<file path="src/rtl/daisychain_pkg.sv">
// Shared types and sizing for the daisy-chain controller and its chain model.
// DATA_LEN may be overridden with a +define; the chain needs at least two cells.
`ifndef DATA_LEN
`define DATA_LEN 8
`endif

package daisychain_pkg;

    localparam int DC_DATA_LEN = `DATA_LEN;
    localparam int CNT_W       = $clog2(DC_DATA_LEN);

    typedef enum logic [1:0] {
        IDLE   = 2'd0,
        SHIFT  = 2'd1,
        UPDATE = 2'd2,
        RESP   = 2'd3
    } ctrl_state_t;

endpackage

</file>
<file path="src/rtl/daisychain_if.sv">
// Host-side command/response port of the daisy-chain controller.
interface daisychain_if
    import daisychain_pkg::*;
#(
    parameter int W = DC_DATA_LEN
) ();

    // Valid/ready on both channels: a transfer happens on a rising clk edge where
    // valid and ready are both high. Once valid is raised, the sender holds valid
    // and its payload unchanged until that transfer; ready may change freely.
    logic         cmd_valid;
    logic         cmd_ready;
    logic [W-1:0] cmd_data;
    logic         cmd_update;
    logic         rsp_valid;
    logic         rsp_ready;
    logic [W-1:0] rsp_data;

    modport master (
        output cmd_valid, cmd_data, cmd_update, rsp_ready,
        input  cmd_ready, rsp_valid, rsp_data
    );

    modport slave (
        input  cmd_valid, cmd_data, cmd_update, rsp_ready,
        output cmd_ready, rsp_valid, rsp_data
    );

endinterface

</file>
<file path="src/rtl/daisychain_chain_word_shifter.sv">
// Word buffers for one chain transfer: tx_q drains LSB first into the chain,
// while rx_q collects the chain's old contents from the top down.
module chain_word_shifter #(
    parameter int W = 8
) (
    input  logic         clk,
    input  logic         clear_i,
    input  logic         load_i,
    input  logic [W-1:0] load_data_i,
    input  logic         shift_i,
    input  logic         serial_i,
    output logic         serial_o,
    output logic [W-1:0] par_o
);

    logic [W-1:0] tx_q, tx_d;
    logic [W-1:0] rx_q, rx_d;

    always_comb begin
        tx_d = tx_q;
        rx_d = rx_q;
        if (clear_i) begin
            tx_d = '0;
            rx_d = '0;
        end else if (load_i) begin
            tx_d = load_data_i;
        end else if (shift_i) begin
            tx_d = tx_q >> 1;
            rx_d = {serial_i, rx_q[W-1:1]};
        end
    end

    always_ff @(posedge clk) begin
        tx_q <= tx_d;
        rx_q <= rx_d;
    end

    assign serial_o = tx_q[0];
    assign par_o    = rx_q;

endmodule

</file>
<file path="src/rtl/daisychain_controller.sv">
// Sequencer that writes one word into the shift_register chain, optionally pulses
// update, and returns the chain's previous contents as a response.
module daisychain_controller
    import daisychain_pkg::*;
#(
    parameter int DATA_LEN = DC_DATA_LEN
) (
    input  logic        clk,
    input  logic        reset,
    daisychain_if.slave bus,
    output logic        chain_data_in,
    output logic        chain_enable,
    output logic        chain_update,
    input  logic        chain_data_out,
    output logic        busy,
    output ctrl_state_t dbg_state_o
);

    localparam int CW = (DATA_LEN > 1) ? $clog2(DATA_LEN) : 1;
    localparam logic [CW-1:0] LAST_CNT = CW'(DATA_LEN - 1);

    ctrl_state_t   state_q, state_d;
    logic [CW-1:0] cnt_q, cnt_d;
    logic          upd_q, upd_d;

    logic          cmd_ready;
    logic          rsp_valid;
    logic          load;
    logic          shift;
    logic          tx_bit;

    always_comb begin
        state_d      = state_q;
        cnt_d        = cnt_q;
        upd_d        = upd_q;
        cmd_ready    = 1'b0;
        rsp_valid    = 1'b0;
        chain_enable = 1'b0;
        chain_update = 1'b0;
        load         = 1'b0;
        shift        = 1'b0;
        case (state_q)
            IDLE: begin
                cmd_ready = 1'b1;
                if (bus.cmd_valid) begin
                    load    = 1'b1;
                    upd_d   = bus.cmd_update;
                    cnt_d   = '0;
                    state_d = SHIFT;
                end
            end
            SHIFT: begin
                chain_enable = 1'b1;
                shift        = 1'b1;
                // Counter holds on the final shift so it never wraps mid-command.
                if (cnt_q == LAST_CNT) begin
                    state_d = upd_q ? UPDATE : RESP;
                end else begin
                    cnt_d = cnt_q + 1'b1;
                end
            end
            UPDATE: begin
                chain_update = 1'b1;
                state_d      = RESP;
            end
            RESP: begin
                rsp_valid = 1'b1;
                if (bus.rsp_ready) begin
                    state_d = IDLE;
                end
            end
            default: state_d = IDLE;
        endcase
    end

    always_ff @(posedge clk) begin
        if (reset) begin
            state_q <= IDLE;
            cnt_q   <= '0;
            upd_q   <= 1'b0;
        end else begin
            state_q <= state_d;
            cnt_q   <= cnt_d;
            upd_q   <= upd_d;
        end
    end

    chain_word_shifter #(
        .W (DATA_LEN)
    ) u_shifter (
        .clk         (clk),
        .clear_i     (reset),
        .load_i      (load),
        .load_data_i (bus.cmd_data),
        .shift_i     (shift),
        .serial_i    (chain_data_out),
        .serial_o    (tx_bit),
        .par_o       (bus.rsp_data)
    );

    assign chain_data_in = chain_enable & tx_bit;
    assign bus.cmd_ready = cmd_ready;
    assign bus.rsp_valid = rsp_valid;
    assign busy          = (state_q != IDLE);
    assign dbg_state_o   = state_q;

endmodule

</file>
<file path="src/flat_wrapper.sv">
// flat-port wrapper written by rule: the top's interface ports become plain ports
module daisychain_controller_flat import daisychain_pkg::*;
#(
    parameter int DATA_LEN = DC_DATA_LEN
)
  (clk, reset, chain_data_in, chain_enable, chain_update, chain_data_out, busy, dbg_state_o, bus_cmd_valid, bus_cmd_data, bus_cmd_update, bus_rsp_ready, bus_cmd_ready, bus_rsp_valid, bus_rsp_data);
  daisychain_if #(.W((DC_DATA_LEN))) bus_i ();
  input  logic clk;
  input  logic reset;
  output logic chain_data_in;
  output logic chain_enable;
  output logic chain_update;
  input  logic chain_data_out;
  output logic busy;
  output ctrl_state_t dbg_state_o;
  input wire logic [$bits(bus_i.cmd_valid)-1:0] bus_cmd_valid;
  input wire logic [$bits(bus_i.cmd_data)-1:0] bus_cmd_data;
  input wire logic [$bits(bus_i.cmd_update)-1:0] bus_cmd_update;
  input wire logic [$bits(bus_i.rsp_ready)-1:0] bus_rsp_ready;
  output wire logic [$bits(bus_i.cmd_ready)-1:0] bus_cmd_ready;
  output wire logic [$bits(bus_i.rsp_valid)-1:0] bus_rsp_valid;
  output wire logic [$bits(bus_i.rsp_data)-1:0] bus_rsp_data;
  assign bus_i.cmd_valid = bus_cmd_valid;
  assign bus_i.cmd_data = bus_cmd_data;
  assign bus_i.cmd_update = bus_cmd_update;
  assign bus_i.rsp_ready = bus_rsp_ready;
  assign bus_cmd_ready = bus_i.cmd_ready;
  assign bus_rsp_valid = bus_i.rsp_valid;
  assign bus_rsp_data = bus_i.rsp_data;
  daisychain_controller #(.DATA_LEN(DATA_LEN)) u_core (.clk(clk), .reset(reset), .bus(bus_i), .chain_data_in(chain_data_in), .chain_enable(chain_enable), .chain_update(chain_update), .chain_data_out(chain_data_out), .busy(busy), .dbg_state_o(dbg_state_o));
endmodule
</file>
<file path="config.mk">
export PLATFORM = asap7
export DESIGN_NAME = daisychain_controller_flat
export DESIGN_NICKNAME = d
export VERILOG_FILES = /design/src/rtl/daisychain_pkg.sv /design/src/rtl/daisychain_if.sv /design/src/rtl/daisychain_chain_word_shifter.sv /design/src/rtl/daisychain_controller.sv /design/src/flat_wrapper.sv
export SDC_FILE = /design/constraint.sdc
export NUM_CORES = 1
export LEC_CHECK = 0
export BUFFER_PORTS_ARGS = -buffer_cell BUFx4_ASAP7_75t_R
export CAP_MARGIN = 30
export CORE_MARGIN = 2.5
export CORE_UTILIZATION = 48
export CORNER = BC
export CTS_CLUSTER_DIAMETER = 50
export CTS_CLUSTER_SIZE = 10
export DETAILED_ROUTE_END_ITERATION = 8
export GPL_ROUTABILITY_DRIVEN = 0
export GPL_TIMING_DRIVEN = 0
export PLACE_DENSITY = 0.77
export SLEW_MARGIN = 20
export SYNTH_ARGS = -nofsm -noshare
export SYNTH_HDL_FRONTEND = slang
export SYNTH_SLANG_ARGS = --single-unit
</file>
<file path="constraint.sdc">
# times in ps, capacitances in fF
create_clock -name clk -period 150 [get_ports clk]
set_input_delay 7.5 -clock clk [delete_from_list [all_inputs] [get_ports clk]]
set_output_delay 7.5 -clock clk [all_outputs]
set_load 1 [all_outputs]
</file>
==> results.txt, run 1 <==
- DRC violation total after the first TritonRoute iteration: 32
- Fraction of power consumed by sequential logic: 0.526
- The routed design has 358 µm of wire.
* Slowest stage cell, crit path: DFFHQNx1_ASAP7_75t_R
* Multi-input gate area: 7.319 µm²
- Switching Share: 0.2702
* CTS tree: done
- Highest achievable clock rate: 6595 MHz
- Dividing the detail-routed wire length by the instance count gives 1.781 µm.
- During I/O placement, the number of pins put on the boundary was 30.
* Worst Hold Margin: 3.954 ps
* Ratio of routed vias to standard cells: 6.075
- Remaining number of nets flagged by the antenna check after routing: 0
- Violations in the final reports: setup timing
- Row generation in the floorplan step produced 20 rows.
- Filler-free cell count of the finished design: 201
- Die height: 10.71 µm
- For this design, the sink count on the clock tree is 22.
- The floorplan step defined a die boundary enclosing 114.8 µm².
- Subtracting the final worst setup slack from the clock period gives 151.6 ps.
- The first detailed-routing pass ran for 4 iterations.
* Total half-perimeter wirelength after legalization and detailed placement: 263.9 µm
- The cell area that synthesis handed to floorplanning was 15.67 µm².
- Buffers & Inverters on Critical Path: 5
- CP endpoint kind: output port
- Accumulated negative setup slack: -5.989 ps
- Area grow syn2layout: 36.55%
* Placed Instances: 187
- In this design, the stage delay of the slowest critical-path cell is 42 ps.
* Distinct cell type count of the synthesized netlist: 24
* Cell count of the worst reg-to-reg path: 8
* Area taken by flip-flops and latches: 6.415 µm²
- For the worst setup path, the data arrival time is 144 ps.
- Number of buffers on the longest clock path: 2
* Category of the worst setup path launch point: flop
- The endpoint identified for the worst register-to-register timing path is u_core.u_shifter.tx_q[7].
- Worst setup path startpoint: u_core.dbg_state_o[0]
- Across every metal layer, demand over resource in global routing totals 0.03899.
* Filler cell count: 161
* Clock-pin slew on the worst setup and hold paths: 26 ps
- Max-slew headroom at the worst pin: 0.8754
* Setup-violating endpoint count in the final report: 7
* Part of the total power dissipated in the clock network: 0.201
- After detailed routing, the number of remaining DRC violations is 0.
- The cell count after synthesis came out at 119.
- The number of clock buffers added by TritonCTS is 3.
- For this design the total switching power over the nets is 0.0001257 W.
- Tcrit/Tclk final: 1.011
* Die width: 10.71 µm
- Comb pwr share: 0.272
- Setup repair after global routing could not meet its margin everywhere.
- Setup slack on the critical path of the routed design comes to -1.621 ps.
- Insertion delay of the later-clocked pin in the worst-skew pair: 34 ps
- For the worst setup path, the data required time is 143 ps.
* Cell depth of the worst setup path: 6
- Post-synthesis sequential area ratio: 0.4093
* Minimum setup slack among reg-to-reg paths: -0.9 ps
- Post-placement cell area: 19.70 µm²
- Min-delay worst type: in -> reg
- The startpoint identified for the worst register-to-register timing path is u_core.dbg_state_o[0].
- The number of hold violations in the final report was 0.
* Peak supply drop: 0.01147 V
- Placeable core region: 30.62 µm²
- Most frequent CP cell: BUFx6f_ASAP7_75t_R
- The initial utilization of the core area, before any placement, comes to 0.5119.
* Top library cells by usage in the layout, fill and taps aside: 26 x BUFx4_ASAP7_75t_R, 22 x DFFHQNx1_ASAP7_75t_R, 15 x INVx1_ASAP7_75t_R
- Counting instances, the worst hold path has a depth of 4.
* Pin count of the biggest net entering global routing: 12
- Number of antenna diodes: 0
- Sum of overflow across all layers after global routing: 0
- Number of max-slew violations in the final report: 0
- Of the cells placed in the final design, the portion with a size suffix greater than 1 is 0.5342.
- Pre-CTS WS: -5.854 ps
- The flow ran to the end, but the final reports show violations.
* Final cell area excluding filler cells: 21.40 µm²
- The critical path in this run is classified as reg -> out.
- Number of nets produced by synthesis: 133
- YS warnings: 1
* Critical hold path startpoint: bus_cmd_data[7]
- In this run the number of H-tree levels came out at 1.
- The synthesized design contains 22 register bits.
- Internal power of the cells: 0.0003395 W
* Global-route wire length before repair: 576 µm
- Actual transition at the worst max-transition pin: 39.86 ps
* Max Cap Viol: 0
- Port buffering added 28 buffers.
- Across the routed clock network, the largest skew measured is 2.160 ps.
- Standby leakage power: 13.77 nW
- Largest fanout on the critical path: 3
- The detailed router placed 1,221 vias in this run.
- Cells along the critical path: BUFx6f, INVx5, NAND2x2, INVx2, BUFx6f, BUFx6f
* Mapped Avg Cell Area: 0.1317 µm²
- Crit path max-delay family: buffers and inverters
- Dividing total power by cell area gives a power density of 21,740 nW/µm².
- In this run the clock root is driven by a BUFx2_ASAP7_75t_R.
* Vias in the first global route: 1,179
* Most common library cell in the layout ignoring fill and taps: BUFx4_ASAP7_75t_R
* Final net count: 177
- For hold timing, the worst endpoint is u_core.u_shifter.tx_q[7].
-- worst max-delay path by stage --
| stage | end | slack, ps |
|---|---|---|
| floorplan | u_core.u_shifter.tx_q[0] | -2 |
| global placement | u_core.u_shifter.tx_q[1] | -6 |
| detailed placement | u_core.u_shifter.tx_q[0] | -6 |
| CTS | chain_enable | -1 |
| global route | chain_data_in | -6 |
| finish | chain_enable | -2 |
-- per-stage QoR --
step / util / power (W)
floorplan: - / 0.0003299
global placement: 0.6433 / 0.0003648
detailed placement: 0.6433 / 0.0003659
CTS: 0.6962 / 0.0004663
global route: 0.6990 / 0.0004777
finish: 0.6990 / 0.0004652
-- power by group through the flow --
stage | clock [W] | sequential [W] | combinational, W
global placement | 0 | 0.000253 | 0.000112
CTS | 0.0000946 | 0.000245 | 0.000127
floorplan | 0 | 0.000252 | 0.0000774
detailed placement | 0 | 0.000253 | 0.000113
finish | 0.0000936 | 0.000245 | 0.000127
global route | 0.0000997 | 0.000246 | 0.000132
-- metal layers --
layer	routed length, µm	track usage	up-vias
M5	22	0.01696	0
M4	33	0.02070	20
M3	172	0.07333	66
M7	0	0	-
M1	-	-	490
M6	0	0	0
M2	129	0.07980	645
-- synth_stat cells, drive strengths merged --
cell type	number	area (µm²)
NOR2	11	1.079
AO21	10	0.8748
OAI21	1	0.1166
AOI22	1	0.1458
AND2	2	0.1750
BUF	10	1.196
AND3	2	0.1750
DFFHQN	22	6.415
OA222	2	0.3499
AOI21	3	0.3499
OR3	6	0.5249
OA211	10	1.166
AOI211	1	0.1750
NAND2	5	0.4957
OA21	9	0.9185
AO32	5	0.5832
INV	19	0.9331
-- worst min-delay path, cell delays in order --
cell	delay, ps
BUFx2_ASAP7_75t_R	11
BUFx4_ASAP7_75t_R	17
NAND2x1_ASAP7_75t_R	9
AOI21x1_ASAP7_75t_R	7
-- layout make-up --
| cell class | count | share of cell area |
|---|---|---|
| plain buffers | 9 | 0.05722 |
| clock buffers | 3 | 0.01022 |
| inverters | 19 | 0.04428 |
| multi-input cells | 68 | 0.3420 |
| flip-flops and latches | 22 | 0.2997 |
| well taps | 40 | 0.05450 |
| repair buffers | 40 | 0.1921 |
-- repair_timing --
| action | 4_1_cts | 5_1_grt |
|---|---|---|
| hold buffers | 3 | 1 |
| gates resized for setup | 12 | 1 |
| cloned | 0 | 0 |
| hold endpoints to repair | 5 | 1 |
| setup buffers | 7 | 1 |
| pin swaps | 3 | 5 |
| endpoints found under the setup margin | 6 | 15 |
-- sequential cells by signal, summed over array words and instances, names as in the netlist --
register and count:
u_core.u_shifter.par_o 8, u_core.dbg_state_o 2, u_core.upd_q 1, u_core.cnt_q 3, u_core.u_shifter.tx_q 8
-- logic make-up (layout without fill, tap and decap cells) --
| family | Yosys count | in the layout | synth area share |
|---|---|---|---|
| buffers and inverters | 29 | 71 | 0.1358 |
| DFF | 22 | 22 | 0.4093 |
| AOI/OAI and AO/OA | 42 | 42 | 0.2986 |
| and+or+nand+nor | 26 | 26 | 0.1563 |
Note: power is estimated with default switching activity, not from simulation.
==> run 2, diff against run 1 <==
- BUFFER_PORTS_ARGS: -buffer_cell BUFx4_ASAP7_75t_R -> -buffer_cell BUFx2_ASAP7_75t_R
- CORE_UTILIZATION: 48 -> 50
- CTS_BUF_LIST: not set -> BUFx4_ASAP7_75t_R BUFx8_ASAP7_75t_R
- PLACE_DENSITY: 0.77 -> 0.79
==> results.txt, run 2 (synthesis gave the netlist of run 1 again) <==
- Result of the run: complete, but fails checks (unchanged)
- Violations in the final reports: setup timing (unchanged)
- The number of hold violations in the final report is 0 (unchanged).
- The power density over the cells is 22,890 nW/µm² (was 21,740 nW/µm²).
* First-pass DRT Iterations: 2 (was 4)
* Area enclosed by the die boundary: 112.3 µm² (was 114.8 µm²)
- The via count of the first global-routing pass was 1,146 (was 1,179).
- The element type at the critical path start is a flop (unchanged).
* Buffers & Inverters on Critical Path: 4 (was 5)
- Placeable core region: 28.26 µm² (was 30.62 µm²)
- Number of buffers on the longest clock path: 2 (unchanged)
- The routed length per placed instance is 1.660 µm (was 1.781 µm).
* Skew final: 1.478 ps (was 2.160 ps)
- Total half-perimeter wirelength after legalization and detailed placement: 259.1 µm (was 263.9 µm)
* Largest stage delay on the critical path: 40 ps (was 42 ps)
- Crit path max-delay family: buffers and inverters (unchanged)
- The starting density of the core came to 0.5547 (was 0.5119).
- The number of sinks driven by the clock tree is 22 (unchanged).
- Required time of the critical path: 143 ps (about the same)
- The final setup TNS was -12.65 ps (was -5.989 ps).
- The worst setup slack after placement came to -6.158 ps (was -5.854 ps).
- Standby leakage power: 12.49 nW (was 13.77 nW)
- The cell count after placement came to 185 (was 187).
* Number of max-slew violations in the final report: 0 (unchanged)
* Final period demand of the worst path: 155.2 ps (was 151.6 ps)
- Residual DRC: 0 (unchanged)
- Top library cells by usage in the layout, fill and taps aside: 42 x BUFx2_ASAP7_75t_R, 22 x DFFHQNx1_ASAP7_75t_R, 15 x INVx1_ASAP7_75t_R (was 26 x BUFx4_ASAP7_75t_R, 22 x DFFHQNx1_ASAP7_75t_R, 15 x INVx1_ASAP7_75t_R)
* H-tree lvl count: 1 (unchanged)
* Actual transition at the worst max-transition pin: 41.93 ps (was 39.86 ps)
- The part of the cycle the worst path needs came to 1.035 (was 1.011).
- The CTS tree is done (unchanged).
- Global-route usage over all layers: 0.03667 (was 0.03899)
- The worst hold margin was 4.433 ps (was 3.954 ps).
* Crit path arrival time: 148 ps (was 144 ps)
- The leading cell type in the layout, fill and taps excluded was BUFx2_ASAP7_75t_R (was BUFx4_ASAP7_75t_R).
* Final net count: 181 (was 177)
- DR vias: 1,206 (was 1,221)
* Max-slew headroom at the worst pin: 0.8690 (was 0.8754)
- The first-pass GRT wire length is 542 µm (was 576 µm).
- Remaining number of nets flagged by the antenna check after routing: 0 (unchanged)
- Most frequent CP cell: BUFx6f_ASAP7_75t_R (unchanged)
- Number of antenna diodes: 0 (unchanged)
- Multi-input gate area: 7.319 µm² (unchanged)
- Final Total Pwr: 0.0004708 W (was 0.0004652 W)
* Routed Wire Length: 337 µm (was 358 µm)
* Die height: 10.60 µm (was 10.71 µm)
- CP endpoint kind: output port (unchanged)
* Sum of overflow across all layers after global routing: 0 (unchanged)
- The CTS buffer count came to 3 (unchanged).
- Number of input and output port buffers inserted: 28 (unchanged)
- Worst Slack Setup Final: -5.185 ps (was -1.621 ps)
- Largest fanout on the critical path: 3 (unchanged)
- Root cell of the clock tree: BUFx4_ASAP7_75t_R (was BUFx2_ASAP7_75t_R)
- Setup repair after global routing missed its margin: true (unchanged)
- The type of the worst min-delay path was in -> reg (unchanged).
- Pin count of the biggest net entering global routing: 13 (was 12)
- Peak supply drop: 0.01165 V (was 0.01147 V)
- Ratio of routed vias to standard cells: 5.941 (was 6.075)
- The floorplan die width came to 10.60 µm (was 10.71 µm).
- Filler-free cell count of the finished design: 203 (was 201)
- Num ports: 30 (unchanged)
* Area taken by flip-flops and latches: 6.415 µm² (unchanged)
- Highest achievable clock rate: 6444 MHz (was 6595 MHz)
- Slowest stage cell, crit path: DFFHQNx1_ASAP7_75t_R (unchanged)
- Startpoint-to-endpoint class of the critical path: reg -> out (unchanged)
* Ratio of cells with drive above 1 in the final layout: 0.5455 (was 0.5342)
- Insertion delay of the later-clocked pin in the worst-skew pair: 38 ps (was 34 ps)
- The max-capacitance violation count came to 0 (unchanged).
- Cells along the critical path: BUFx6f, INVx5, NAND2x2, BUFx6f, NOR2x2, BUFx3 (was BUFx6f, INVx5, NAND2x2, INVx2, BUFx6f, BUFx6f).
* DRC violation total after the first TritonRoute iteration: 19 (was 32)
* Clock-pin slew on the worst setup and hold paths: 16 ps (was 26 ps)
- The area growth from synthesis to layout is 31.25% (was 36.55%).
- The total setup violations reported at the end of the flow is 4 (was 7).
* Filler cell count: 155 (was 161)
- FP Rows: 19 (was 20)
-- run 2: stage by stage --
| stage | area, µm² | utilization |
|---|---|---|
| after floorplan | 15.67 | - |
| after global placement | 18.82 | 0.6662 |
| after detailed placement | 18.82 | 0.6662 |
| after CTS | 20.41 | 0.7224 |
| after global routing | 20.57 | 0.7281 |
| final | 20.57 | 0.7281 |
-- run 2: layer usage --
layer	GRT usage	routed length [µm]	up-vias
M7	0	0	-
M6	0	0	0
M5	0.01378	19	0
M4	0.02010	39	21
M3	0.06966	158	71
M2	0.07577	119	616
M1	-	-	498
-- run 2: final cells by class --
cell class              count  area share
inverters                  19     0.04678
repair buffers             45      0.1658
clock buffers               3     0.01488
flip-flops and latches     22      0.3118
plain buffers               8     0.05103
multi-input cells          68      0.3558
well taps                  38     0.05386
-- run 2: path summary, 6_finish.rpt --
| kind | start | endpoint | cells past startpoint | slack, ps |
|---|---|---|---|---|
| max | u_core.dbg_state_o[0] | chain_data_in | 6 | -5 |
| min | bus_cmd_update | u_core.upd_q | 4 | 4 |
| max reg2reg | u_core.dbg_state_o[0] | u_core.upd_q | 6 | 2 |
| min reg2reg | u_core.u_shifter.tx_q[7] | u_core.u_shifter.tx_q[7] | 2 | 46 |
-- run 2: worst register-to-register path, stage by stage, from the launching register on --
cell	delay [ps]
DFFHQNx1_ASAP7_75t_R	40
BUFx6f_ASAP7_75t_R	16
BUFx3_ASAP7_75t_R	18
AND3x2_ASAP7_75t_R	33
NOR2x1_ASAP7_75t_R	10
AO21x1_ASAP7_75t_R	16
AND2x2_ASAP7_75t_R	13
-- run 2: power breakdown --
| part | switching [W] | internal, W |
|---|---|---|
| clock network | 0.0000633 | 0.0000484 |
| registers | 0.00000790 | 0.000238 |
| logic | 0.0000510 | 0.0000623 |
| total | 0.000122 | 0.000349 |
-- run 2: timing repair --
action                                  CTS  global route
pin swaps                                 1             2
gates resized for setup                   8             2
setup buffers                             2             2
hold buffers                             13             0
endpoints found under the setup margin    5             7
hold endpoints to repair                 12             0
==> run 3, diff against run 2 <==
- CELL_PAD_IN_SITES_DETAIL_PLACEMENT: not set -> 0
- CELL_PAD_IN_SITES_GLOBAL_PLACEMENT: not set -> 1
- CORE_UTILIZATION: 50 -> 39
- clock period: 150 -> 140 ps (I/O delays scaled with it)
==> results.txt, run 3 (synthesis gave the netlist of run 1 again) <==
* Tcrit/Tclk final: 1.094
- The number of port buffers came to 28 (unchanged).
* Total half-perimeter wirelength after legalization and detailed placement: 264.1 µm (was 259.1 µm)
- Part of the total power dissipated in the clock network: 0.240 (was 0.237)
- Comb pwr share: 0.253 (was 0.241)
- Residual DRC: 0 (unchanged)
- CTS tree: done (unchanged)
- The starting density of the core came to 0.4213 (was 0.5547).
* Cells along the critical path: BUFx6f, INVx5, NAND2x2, BUFx6f, NOR2x1, BUFx3 (was BUFx6f, INVx5, NAND2x2, BUFx6f, NOR2x2, BUFx3)
- The number of placed I/O pins is 30 (unchanged).
- Violations in the final reports: setup timing (unchanged)
- Number of buffers added by the clock tree synthesis step: 3 (unchanged)
- The number of filler instances in the final layout is 200 (was 155).
* Pre-CTS WS: -16.05 ps (was -6.158 ps)
* Largest stage delay on the critical path: 40 ps (about the same)
- Slowest stage cell, crit path: DFFHQNx1_ASAP7_75t_R (unchanged)
- Vias in the first global route: 1,188 (was 1,146)
* Number of instances on the worst hold path: 4 (unchanged)
* Areal power density over the cells: 24,210 nW/µm² (was 22,890 nW/µm²)
* Global-route wire length before repair: 587 µm (was 542 µm)
- The largest fanout on the critical path came to 3 (unchanged).
- Global-route usage over all layers: 0.03579 (was 0.03667)
- Crit path max-delay family: buffers and inverters (unchanged)
* Die height: 11.34 µm (was 10.60 µm)
- The static leakage was 13.20 nW (was 12.49 nW).
- Worst Slack Setup Final: -13.21 ps (was -5.185 ps)
* Minimum setup slack among reg-to-reg paths: -11 ps (was 2 ps)
- The share of layout cells above drive strength 1 was 0.5556 (was 0.5455).
- The number of levels the H-tree was split into was 1 (unchanged).
* Most common library cell in the layout ignoring fill and taps: BUFx2_ASAP7_75t_R (unchanged)
* Category of the worst setup path launch point: flop (unchanged)
- Final net count: 187 (was 181)
* CP endpoint kind: output port (unchanged)
- Top library cells by usage in the layout, fill and taps aside: 40 x BUFx2_ASAP7_75t_R, 22 x DFFHQNx1_ASAP7_75t_R, 15 x INVx1_ASAP7_75t_R (was 42 x BUFx2_ASAP7_75t_R, 22 x DFFHQNx1_ASAP7_75t_R, 15 x INVx1_ASAP7_75t_R).
* Number of antenna diodes: 0 (unchanged)
- Cell count of the worst reg-to-reg path: 8 (was 6)
- Area grow syn2layout: 36.74% (was 31.25%)
* Root cell of the clock tree: BUFx4_ASAP7_75t_R (unchanged)
* Buffers & Inverters on Critical Path: 4 (unchanged)
- Launch instance of the worst register-to-register path: u_core.dbg_state_o[0] (unchanged)
- Average detailed-routed wire length per instance: 1.698 µm (was 1.660 µm)
* Placeable core region: 37.21 µm² (was 28.26 µm²)
- The detailed router's first-iteration violation count came to 25 (was 19).
- The most prevalent standard cell on the critical path is BUFx6f_ASAP7_75t_R (unchanged).
* Clock-pin slew on the worst setup and hold paths: 18 ps (was 16 ps)
* Sum of overflow across all layers after global routing: 0 (unchanged)
- The number of hold violations in the final report came to 0 (unchanged).
- Area enclosed by the die boundary: 128.6 µm² (was 112.3 µm²)
- Switching Share: 0.2646 (was 0.2595)
- FP Rows: 22 (was 19)
* Critical register-to-register path endpoint: u_core.u_shifter.tx_q[7] (was u_core.upd_q)
- Number of buffers on the longest clock path: 2 (unchanged)
- Required time of the critical path: 133 ps (was 143 ps)
* Total clock sinks: 22 (unchanged)
- Hold Crit Endpoint: u_core.upd_q (unchanged)
- The total setup violations reported at the end of the flow is 17 (was 4).
- Net switching power: 0.0001373 W (was 0.0001222 W)
* Pin count of the biggest net entering global routing: 12 (was 13)
- Routed Wire Length: 365 µm (was 337 µm)
- The internal power is 0.0003816 W (was 0.0003486 W).
* Final period demand of the worst path: 153.2 ps
* Fraction of power consumed by sequential logic: 0.507 (was 0.522)
- The maximum clock skew at final layout was 1.574 ps (was 1.478 ps).
- The utilization of the core after routing was 0.5760 (was 0.7281).
* Highest achievable clock rate: 6527 MHz
* Startpoint-to-endpoint class of the critical path: reg -> out (unchanged)
- Peak supply drop: 0.006813 V (was 0.01165 V)
* Crit path arrival time: 146 ps (was 148 ps)
- The detailed-route vias per instance came to 5.865 (was 5.941).
* Result of the run: complete, but fails checks (unchanged)
- Actual transition at the worst max-transition pin: 40.82 ps (was 41.93 ps)
- The floorplan die width was 11.34 µm (was 10.60 µm).
- The residual antenna-violating net count after detailed routing is 0 (unchanged).
- Setup repair after global routing missed its margin: true (unchanged).
* First-pass DRT Iterations: 2 (unchanged)
- DR vias: 1,261 (was 1,206)
- Min-delay worst type: in -> reg (unchanged)
- Max Cap Viol: 0 (unchanged)
- Final Total Pwr: 0.0005189 W (was 0.0004708 W)
- The max-slew violation total from the final report is 0 (unchanged).
- Critical hold path startpoint: bus_cmd_update (unchanged)
- The worst slew margin relative to its limit is 0.8724 (was 0.8690).
* Insertion delay of the later-clocked pin in the worst-skew pair: 39 ps (was 38 ps)
[run 3: per-stage QoR]
stage                     hold WS [ps]  area [µm²]  cells  setup TNS (ps)
after floorplan                  12.11       15.67    119          -42.82
after global placement           21.49       19.00    191          -93.67
after detailed placement         21.93       19.00    191          -90.86
after CTS                        3.313       21.26    213          -108.8
after global routing             2.660       21.43    215          -212.0
final                            3.055       21.43    215          -126.7
[run 3: how the worst max path moves through the flow]
stage | startpoint | to | slack, ps | cells past startpoint
3_5_place_dp | u_core.dbg_state_o[0] | u_core.u_shifter.tx_q[0] | -16 | 7
5_1_grt | u_core.dbg_state_o[0] | chain_data_in | -19 | 6
3_3_place_gp | u_core.dbg_state_o[0] | u_core.u_shifter.tx_q[1] | -16 | 7
2_1_floorplan | u_core.dbg_state_o[0] | u_core.u_shifter.tx_q[0] | -12 | 7
6_report | u_core.dbg_state_o[0] | chain_data_in | -13 | 6
4_1_cts | u_core.dbg_state_o[0] | chain_data_in | -13 | 6
[run 3: what timing repair did]
action / in CTS / in global routing
hold buffers: 13 / 0
pin swaps: 5 / 1
setup buffers: 7 / 2
setup endpoints to repair: 16 / 21
hold endpoints to repair: 12 / 0
resized for setup: 17 / 0
[run 3: power by group through the flow]
stage          clock (W)  combinational [W]  sequential [W]
2_1_floorplan          0          0.0000829        0.000271
3_3_place_gp           0           0.000109        0.000271
3_5_place_dp           0           0.000110        0.000271
4_1_cts         0.000125           0.000130        0.000263
5_1_grt         0.000134           0.000138        0.000263
6_report        0.000125           0.000131        0.000263
[run 3: cell type report]
class	count	area (µm²)	area share
multi-input combinational	68	7.261	0.3388
inverter	19	0.9477	0.04422
buffer	9	1.225	0.05714
timing repair buffer	50	3.995	0.1864
clock buffer	3	0.3062	0.01429
sequential	22	6.415	0.2993
tap	44	1.283	0.05986
[run 3: worst reg2reg max path, delay by kind of cell (launching register included)]
family	cells	stage delay (ps)
flip-flops	1	40
AO/OA/AOI/OAI	1	9
AND/OR/NAND/NOR	2	35
buffers and inverters	5	58
[run 3: per-layer routing]
| metal | global-route usage | routed length, µm | vias to the layer above |
|---|---|---|---|
| M1 | - | - | 510 |
| M2 | 0.07508 | 137 | 668 |
| M3 | 0.06468 | 165 | 65 |
| M4 | 0.02011 | 43 | 18 |
| M5 | 0.01566 | 19 | 0 |
| M6 | 0 | 0 | 0 |
| M7 | 0 | 0 | - |
